## config.mk

```make
export PLATFORM = ihp-sg13g2
export DESIGN_NAME = mac_rx_frame_arbiter
export DESIGN_NICKNAME = d
export VERILOG_FILES = /design/src/rtl/mac_rx_frame_arbiter_pkg.sv /design/src/rtl/mac_rx_frame_arbiter_rr_arb4.sv /design/src/rtl/mac_rx_frame_arbiter.sv
export SDC_FILE = /design/constraint.sdc
export NUM_CORES = 1
export LEC_CHECK = 0
export ABC_AREA = 1
export BUFFER_PORTS_ARGS = -buffer_cell sg13g2_buf_2
export CORE_UTILIZATION = 47
export DETAILED_ROUTE_END_ITERATION = 10
export PLACE_DENSITY = 0.74
export SLEW_MARGIN = 30
export SYNTH_ARGS = -nofsm -noshare
export SYNTH_HDL_FRONTEND = slang
export SYNTH_SLANG_ARGS = --single-unit
```

## constraint.sdc

```tcl
create_clock -name user_clk -period 2.5 [get_ports user_clk]
set_input_delay 0.5 -clock user_clk [delete_from_list [all_inputs] [get_ports user_clk]]
set_output_delay 0.5 -clock user_clk [all_outputs]
set_load 0.01 [all_outputs]
```

## src/rtl/mac_rx_frame_arbiter_pkg.sv

```systemverilog
// Shared types for the 40G switch ingress path: arbiter FSM states and the
// AXI-Stream beat layout used between MAC ports and the switch core.
package sw40g_pkg;

  localparam int NPORT  = 4;
  localparam int DATA_W = 64;
  localparam int KEEP_W = 8;
  localparam int PORT_W = 2;

  typedef enum logic [1:0] {IDLE, XFER, DRAIN} arb_state_t;

  typedef struct packed {
    logic [DATA_W-1:0] tdata;
    logic [KEEP_W-1:0] tkeep;
    logic              tlast;
  } axis_beat_t;

endpackage

```

## src/rtl/mac_rx_frame_arbiter_rr_arb4.sv

```systemverilog
// Four-way rotate-priority encoder: the first requester after last_grant wins.
// Shared with the TX-side scheduler.
module rr_arb4 (
  input  logic [3:0] req,
  input  logic [1:0] last_grant,
  output logic [1:0] grant,
  output logic       any
);

  logic [1:0] idx;

  // scan last_grant+1 .. last_grant+4 (wrapping) and keep the first hit
  always_comb begin
    grant = 2'd0;
    any   = 1'b0;
    idx   = 2'd0;
    for (int i = 1; i <= 4; i++) begin
      idx = last_grant + 2'(i);
      if (!any && req[idx]) begin
        grant = idx;
        any   = 1'b1;
      end
    end
  end

endmodule

```

## src/rtl/mac_rx_frame_arbiter.sv

```systemverilog
// Frame-granular round-robin merge of four MAC RX streams onto one uplink,
// with a beat-limit watchdog that truncates runaway frames.
module mac_rx_frame_arbiter
  import sw40g_pkg::*;
#(
  parameter int NPORT     = 4,
  parameter int MAX_BEATS = 1200,
  parameter int CNT_W     = 32
) (
  input  logic                          user_clk,
  input  logic                          reset,
  input  logic [NPORT-1:0]              port_en,
  input  logic [NPORT-1:0][DATA_W-1:0]  s_axis_tdata,
  input  logic [NPORT-1:0][KEEP_W-1:0]  s_axis_tkeep,
  input  logic [NPORT-1:0]              s_axis_tvalid,
  input  logic [NPORT-1:0]              s_axis_tlast,
  output logic [NPORT-1:0]              s_axis_tready,
  output logic [DATA_W-1:0]             m_axis_tdata,
  output logic [KEEP_W-1:0]             m_axis_tkeep,
  output logic                          m_axis_tvalid,
  output logic                          m_axis_tlast,
  output logic [PORT_W-1:0]             m_axis_tuser,
  input  logic                          m_axis_tready,
  output logic                          trunc_pulse,
  output logic [NPORT-1:0][CNT_W-1:0]   frame_cnt,
  output logic [NPORT-1:0][CNT_W-1:0]   trunc_cnt
);

  localparam int BEAT_W = $clog2(MAX_BEATS + 1);

  arb_state_t        state, next_state;
  logic [PORT_W-1:0] grant, last_grant, arb_grant;
  logic              arb_any;
  logic [BEAT_W-1:0] beat_cnt;
  logic              load, accept, at_limit;
  axis_beat_t        in_beat;

  assign load     = !m_axis_tvalid || m_axis_tready;
  assign in_beat  = {s_axis_tdata[grant], s_axis_tkeep[grant], s_axis_tlast[grant]};
  assign accept   = s_axis_tvalid[grant] && s_axis_tready[grant];
  assign at_limit = (beat_cnt + BEAT_W'(1)) == BEAT_W'(MAX_BEATS);

  rr_arb4 u_arb (
    .req        (s_axis_tvalid & port_en),
    .last_grant (last_grant),
    .grant      (arb_grant),
    .any        (arb_any)
  );

  // DRAIN swallows the rest of a truncated frame without waiting on the uplink
  always_comb begin
    s_axis_tready = {NPORT{1'b0}};
    if (state == XFER) begin
      s_axis_tready[grant] = load;
    end else if (state == DRAIN) begin
      s_axis_tready[grant] = 1'b1;
    end else begin
      s_axis_tready = {NPORT{1'b0}};
    end
  end

  always_comb begin
    next_state = state;
    case (state)
      IDLE: begin
        if (arb_any) next_state = XFER;
        else         next_state = IDLE;
      end
      XFER: begin
        if (accept && in_beat.tlast) next_state = IDLE;
        else if (accept && at_limit) next_state = DRAIN;
        else                         next_state = XFER;
      end
      DRAIN: begin
        if (accept && in_beat.tlast) next_state = IDLE;
        else                         next_state = DRAIN;
      end
      default: next_state = IDLE;
    endcase
  end

  always_ff @(posedge user_clk) begin
    if (reset) state <= IDLE;
    else       state <= next_state;
  end

  // tlast outranks the limit, so a frame ending exactly on MAX_BEATS is normal
  always_ff @(posedge user_clk) begin
    if (reset) begin
      grant         <= '0;
      last_grant    <= PORT_W'(NPORT - 1);
      beat_cnt      <= '0;
      m_axis_tvalid <= 1'b0;
      m_axis_tlast  <= 1'b0;
      m_axis_tdata  <= '0;
      m_axis_tkeep  <= '0;
      m_axis_tuser  <= '0;
      trunc_pulse   <= 1'b0;
      frame_cnt     <= '0;
      trunc_cnt     <= '0;
    end else begin
      trunc_pulse <= 1'b0;
      if (state == IDLE && arb_any) begin
        grant    <= arb_grant;
        beat_cnt <= '0;
      end
      if (load) begin
        if (state == XFER && accept) begin
          m_axis_tvalid <= 1'b1;
          m_axis_tdata  <= in_beat.tdata;
          m_axis_tkeep  <= in_beat.tkeep;
          m_axis_tlast  <= in_beat.tlast || at_limit;
          m_axis_tuser  <= grant;
        end else begin
          m_axis_tvalid <= 1'b0;
        end
      end
      if (state == XFER && accept) begin
        beat_cnt <= beat_cnt + BEAT_W'(1);
        if (in_beat.tlast) begin
          frame_cnt[grant] <= frame_cnt[grant] + CNT_W'(1);
          last_grant       <= grant;
        end else if (at_limit) begin
          trunc_pulse      <= 1'b1;
          trunc_cnt[grant] <= trunc_cnt[grant] + CNT_W'(1);
          last_grant       <= grant;
        end
      end
    end
  end

endmodule

```

---- Word level (Yosys, flattened, before mapping) ----
Cells that the tools add are included.
word-level totals
  bits in registers ....................... 350
  output and inout bits ................... 337
  input bits .............................. 303
operators by class
  reductions and logical operators ........ 23
  multiplexer cells ....................... 49
  bitwise logic cells ..................... 4
  order comparisons ....................... 6
  eq/ne operators ......................... 3
  add/subtract/negate cells ............... 6
operators with widths
  operator                                            number
  bitwise mux 128 bit                                 2
  binary-select mux 32 bit (select 2 bit)             2
  binary-select mux 64 bit (select 2 bit)             1
  two-way mux 32 bit                                  3
  adder 32 x 1 -> 32 bit, second input constant       2
  demux 32 bit (select 2 bit)                         1
  two-way mux 64 bit                                  1
  two-way mux 11 bit                                  2
  two-way mux 2 bit                                   9
  binary-select mux 8 bit (select 2 bit)              1
  < comparator 2 x 3 -> 1 bit, second input constant  5
  two-way mux 1 bit                                   15
  binary-select mux 1 bit (select 2 bit)              7
  adder 11 x 1 -> 11 bit, second input constant       1
  equality test 11 bit, second input constant         1
  logical AND 1 bit                                   9
  AND 4 bit                                           2
  two-way mux 4 bit                                   2
  two-way mux 8 bit                                   1
  case mux 2 bit (3 select lines)                     1
  AND reduction 2 bit                                 3
  adder 2 bit, second input constant                  2
  zero test 1 bit                                     4
  nonzero test 2 bit                                  2
  other kinds (10)                                    12

---- Longest topological paths before layout ----
  word-level depth ........................ 16
  depth in mapped cells ................... 31

---- Cells and area by module ----
From an unflattened synthesis, not the netlist that was laid out.
second synthesis, totals
  cell total of the unflattened synthesis .. 2,050
  area, all modules ....................... 32,615.0 sq um
modules (own cells, without submodules)
  module                cells each  area each (sq um)  times used
  mac_rx_frame_arbiter  2,002       32,145.1           1
  rr_arb4               48          469.9              1

---- Worst setup path before layout ----
Ideal clock, no wire load.
  path kind ............................... register -> register
  start ................................... register grant[0]
  end ..................................... register frame_cnt[29] (netlist name)
  data required time ...................... 2.377 ns
  data arrival time ....................... 2.644 ns
  slack ................................... -0.267 ns
  library setup time ...................... 0.123 ns
  cell stages (with the launch flop) ...... 27
  period minus slack after synthesis ...... 2.767 ns
  cell sequence ........................... dfrbpq_1 buf_16 nor2_2 buf_8 nand2_2 nand2_2 nor2_2 nor2_2 nand4_1 buf_4 nor3_2 nand4_1 buf_4 nor3_2 nand4_1 buf_2 nor3_2 nand4_1 buf_4 nor3_2 nand4_1 buf_2 nor3_2 nand3_1 nand2_1 nand2_2 a21oi_2
between the ends
  word-level cells in the longest chain between the ends .. 11
  elaborated cells on any way between the ends .. 23
  those cells by class .................... add/sub (1); order compare (2); mux (15); bitwise (1); reduce/logical (4)
RTL lines
  what                                                                                                                    line                                                                                 source
  start: declaration                                                                                                      mac_rx_frame_arbiter.sv:32                                                           logic [PORT_W-1:0] grant, last_grant, arb_grant;
  start signal: assignment                                                                                                mac_rx_frame_arbiter.sv:104                                                          grant <= arb_grant;
  < comparator 2 x 3 -> 1 bit (not written as such) / greater-or-equal comparator 2 x 1 -> 1 bit (equally long branches)  mac_rx_frame_arbiter.sv:54, mac_rx_frame_arbiter.sv:56, mac_rx_frame_arbiter.sv:121
  logical AND 1 bit (not written as such)                                                                                 mac_rx_frame_arbiter.sv:54, mac_rx_frame_arbiter.sv:56, mac_rx_frame_arbiter.sv:121
  two-way mux 1 bit (not written as such)                                                                                 mac_rx_frame_arbiter.sv:54, mac_rx_frame_arbiter.sv:56
  demux 1 bit (select 2 bit)                                                                                              mac_rx_frame_arbiter.sv:54, mac_rx_frame_arbiter.sv:56
  two-way mux 4 bit / AND 4 bit (equally long branches)                                                                   n/a
  two-way mux 4 bit                                                                                                       mac_rx_frame_arbiter.sv:53                                                           if (state == XFER) begin
  binary-select mux 1 bit (select 2 bit)                                                                                  mac_rx_frame_arbiter.sv:40                                                           assign accept = s_axis_tvalid[grant] && s_axis_tready[grant];
  two-way mux 1 bit (not written as such)                                                                                 mac_rx_frame_arbiter.sv:40
  logical AND 1 bit                                                                                                       mac_rx_frame_arbiter.sv:40
  logical AND 1 bit                                                                                                       mac_rx_frame_arbiter.sv:118                                                          if (state == XFER && accept) begin
  AND reduction 2 bit (no source line)                                                                                    n/a
  end signal: indexed assignment                                                                                          mac_rx_frame_arbiter.sv:121                                                          frame_cnt[grant] <= frame_cnt[grant] + CNT_W'(1);
  end: declaration                                                                                                        mac_rx_frame_arbiter.sv:25                                                           output logic [NPORT-1:0][CNT_W-1:0] frame_cnt,
Parallel ways exist; a longest one is shown, timed or not. The select of a mux whose other input is x is not followed.
A chain may end at the register's enable or synchronous reset.

---- Worst setup path after layout ----
  start ................................... register grant[1]
  end ..................................... register trunc_cnt[91] (netlist name)
between the ends
  word-level cells in the longest chain between the ends .. 11
  elaborated cells on any way between the ends .. 24
  those cells by class .................... add/sub (1); order compare (2); mux (15); bitwise (2); reduce/logical (4)
RTL lines
  what                                                                                                                    line                                                                                 source
  < comparator 2 x 3 -> 1 bit (not written as such) / greater-or-equal comparator 2 x 1 -> 1 bit (equally long branches)  mac_rx_frame_arbiter.sv:54, mac_rx_frame_arbiter.sv:56, mac_rx_frame_arbiter.sv:125
  logical AND 1 bit (not written as such)                                                                                 mac_rx_frame_arbiter.sv:54, mac_rx_frame_arbiter.sv:56, mac_rx_frame_arbiter.sv:125
  two-way mux 1 bit (not written as such)                                                                                 mac_rx_frame_arbiter.sv:54, mac_rx_frame_arbiter.sv:56
  demux 1 bit (select 2 bit)                                                                                              mac_rx_frame_arbiter.sv:54, mac_rx_frame_arbiter.sv:56
  two-way mux 4 bit / AND 4 bit (equally long branches)                                                                   n/a
  two-way mux 4 bit                                                                                                       mac_rx_frame_arbiter.sv:53
  binary-select mux 1 bit (select 2 bit)                                                                                  mac_rx_frame_arbiter.sv:40
  two-way mux 1 bit (not written as such)                                                                                 mac_rx_frame_arbiter.sv:40
  logical AND 1 bit                                                                                                       mac_rx_frame_arbiter.sv:40
  logical AND 1 bit                                                                                                       mac_rx_frame_arbiter.sv:118
  AND reduction 3 bit (no source line)                                                                                    n/a
  end signal: indexed assignment                                                                                          mac_rx_frame_arbiter.sv:125                                                          trunc_cnt[grant] <= trunc_cnt[grant] + CNT_W'(1);
  end: declaration                                                                                                        mac_rx_frame_arbiter.sv:26                                                           output logic [NPORT-1:0][CNT_W-1:0] trunc_cnt
Parallel ways exist; a longest one is shown, timed or not. The select of a mux whose other input is x is not followed.

==> metrics.cfg <==
[floorplan]
die_area_mm2 = 0.0886
ioPinCount = 640
rows = 69
dieHeight_um = 298
coreArea_mm2 = 0.0684
initial_core_util_pct = 47.4
fp.dieW_um = 298
num_tap_cells = 0

[clock_tree]
cts_tree = built
root_buffer = buf_8
htreeDepth = 3
cts.clk_slew.worst_paths_ns = 0.03
clock_latency_ns = 0.33
clkSinkCount = 350
numCtsBuffers = 53
cts-hold-fix-buffers = 0
cts_buffer_depth = 3

[layout]
nNetsFinal = 3603
stdcell_area_mm2 = 0.0456
fin_util_pct = 66.7
final_cell_mix = buf_2 (701), a21oi_1 (374), tiehi (350), buf_1 (349), dfrbpq_1 (348)
area_delta_synth_final_pct = 40.7
fillers = 3334
layout-drive-gt1-share_pct = 28.2
diodes = 0
mostFrequentLayoutCell = buf_2

[synth]
syn_inst = 2013
ys_seq_area_share_pct = 52.9
synth_seq_cells = 350
synth_area_mm2 = 0.0324
ys_warn_count = 1
ys_types = 34
avgSynthCellArea_um2 = 16.1

[setup_path]
max_stage_delay_ns = 0.25
end_kind = register
crit_path_start_kind = register
cp_common_cell = nor2_2
worst_ep_required_time_ns = 2.69
criticalPathCategory = reg2reg
arrival_ns = 3.09
slowest_stage = dfrbpq_2
cp_max_fo = 5

[detailed_routing]
drcViolationCount = 0
wl_per_cell_um = 31.3
dr_total_vias = 19900
drtIter0Drc = 1584
ant_nets = 0
avgViaCountPerCell = 6.04
dr.pass1.iters = 5
wl_mm = 103

[status]
violations = setup timing
outcome = finished with violations

[place]
place.gp.congestion = 0.680
dpl_cell_area_mm2 = 0.0423
portBuffers = 639
hpwlAfterDp_mm = 86.0

[power]
pwr-share-comb_pct = 13.5
total_power_mw = 14.7
p_sw_mw = 3.03
intPower_mw = 11.7
p_leak_nw = 1730
peakVddDrop_mv = 11.6
power_frac_clock_pct = 31.9
power_density_mw_per_mm2 = 322
p_seq_share_pct = 54.6
p_sw_share_pct = 20.6

[timing]
hold_violations = 0
setup_viol = 80
timing.fmax_mhz = 345
setup_tns_ns = -20.42
finalCritPeriodShare_pct = 116
skew_ns = 0.0104
grt_setup_unrepaired = true
worst_slack_ns = -0.399
slew_violations = 0
drv_fanout = 0
tightest_slew_ns = 0.334
finalCriticalPeriod_ns = 2.90
slew-limit-headroom_pct = 86.7

[min_path]
min_path_type = reg2reg

[global_route]
grt_use_total_pct = 14.4
grt_max_degree = 9
grt_pass1_wl_mm = 148
grt_pass1_vias = 19300
antenna_found_initial = 0
overflow = 0

[job]
drv_cap = 0

## cell type report
class	instances	area (um2)	area share [%]
sequential	350	17100	37.6
multi-input combinational	1363	13400	29.3
timing repair buffer	1084	9560	21.0
tie	350	2540	5.57
clock buffer	57	2390	5.24
inverter	98	581	1.27
clock inverter	1	7.26	0.0159
## per-layer routing
metal	wire [um]	global-route usage, %	share of wire (%)	vias to the layer above
Metal1	-	-	-	9705
Metal2	49900	34.3	48	9371
Metal3	47100	23.4	45	845
Metal4	6330	1.11	6.1	18
Metal5	167	0	0.16	-
## final timing paths
kind,from,cells after the start,slack (ns),end
min,m_axis_tkeep[1]$_SDFFE_PP0P_,2,0.30,m_axis_tkeep[1]$_SDFFE_PP0P_
max,grant[1]$_SDFFE_PP0P_,29,-0.40,trunc_cnt[91]$_SDFFE_PP0P_
min reg2reg,m_axis_tkeep[1]$_SDFFE_PP0P_,2,0.30,m_axis_tkeep[1]$_SDFFE_PP0P_
max reg2reg,grant[1]$_SDFFE_PP0P_,29,-0.40,trunc_cnt[91]$_SDFFE_PP0P_
## critical path: cells and delay by family (launching register included)
kind	cells	cell delay (ns)
buffers and inverters	7	0.57
flip-flops	1	0.25
AO/OA/AOI/OAI	3	0.31
AND/OR/NAND/NOR	19	1.64
## stage by stage
stage / cells / hold slack, ns / setup slack, ns
after CTS: 3300 / 0.304 / -0.334
after global placement: 3204 / 0.296 / -0.278
final: 3303 / 0.304 / -0.399
after floorplan: 2362 / 0.282 / -0.243
after detailed placement: 3204 / 0.298 / -0.413
after global routing: 3303 / 0.319 / -0.612
## logic make-up (layout without fill, tap and decap cells)
| kind of cell | count (synthesis) | in the layout | synth area share [%] |
|---|---|---|---|
| compound gates | 955 | 955 | 28.6 |
| simple gates | 363 | 363 | 9.46 |
| flops | 350 | 350 | 52.9 |
| buf+inv | 299 | 1240 | 6.98 |
| xor+xnor | 45 | 45 | 2.02 |
| other cells | 1 | 350 | 0.0224 |
## power by group through the flow
stage	combinational, mW	sequential [mW]	clock (mW)
after floorplan	1.03	8.09	0
after global placement	1.84	8.08	0
after detailed placement	1.88	8.09	0
after CTS	1.92	8.03	4.70
after global routing	2.16	8.04	4.90
final	1.98	8.03	4.68
## synth_stat cells
cell,instances,area [um2]
nand4_1,8,87.1
and3_2,1,12.7
nor4_1,1,10.9
dfrbpq_1,350,17100
nand3b_1,2,25.4
nand2b_2,2,29.0
inv_8,2,36.3
inv_4,2,21.8
nand3_1,20,181
xnor2_1,37,537
xor2_1,8,116
buf_16,3,136
inv_2,1,7.26
a221oi_1,28,406
a21oi_2,12,174
buf_1,181,1310
and2_1,13,118
inv_1,93,506
buf_8,3,70.8
nor2_1,120,871
nor3_2,7,114
nand2_2,15,163
nor2_2,10,109
and3_1,17,216
o21ai_1,285,2590
buf_4,8,116
nand2_1,113,820
nor3_1,9,81.6
tiehi,1,7.26
nand2b_1,16,145
buf_2,6,54.4
a21oi_1,410,3720
a22oi_1,220,2390
nor2b_1,9,81.6
## what timing repair did
action,4_1_cts,5_1_grt
setup buffers,38,34
gates resized for setup,28,92
pin swaps,26,34
endpoints found under the setup margin,107,218
## flip-flops by register name, indices dropped and copies added, names as in the netlist
register and count:
m_axis_tkeep 8, m_axis_tuser 2, grant 2, frame_cnt 128
m_axis_tvalid 1, beat_cnt 11, m_axis_tdata 64, trunc_cnt 128
m_axis_tlast 1, state 2, trunc_pulse 1, last_grant 2
(Power assumes the default switching activity.)
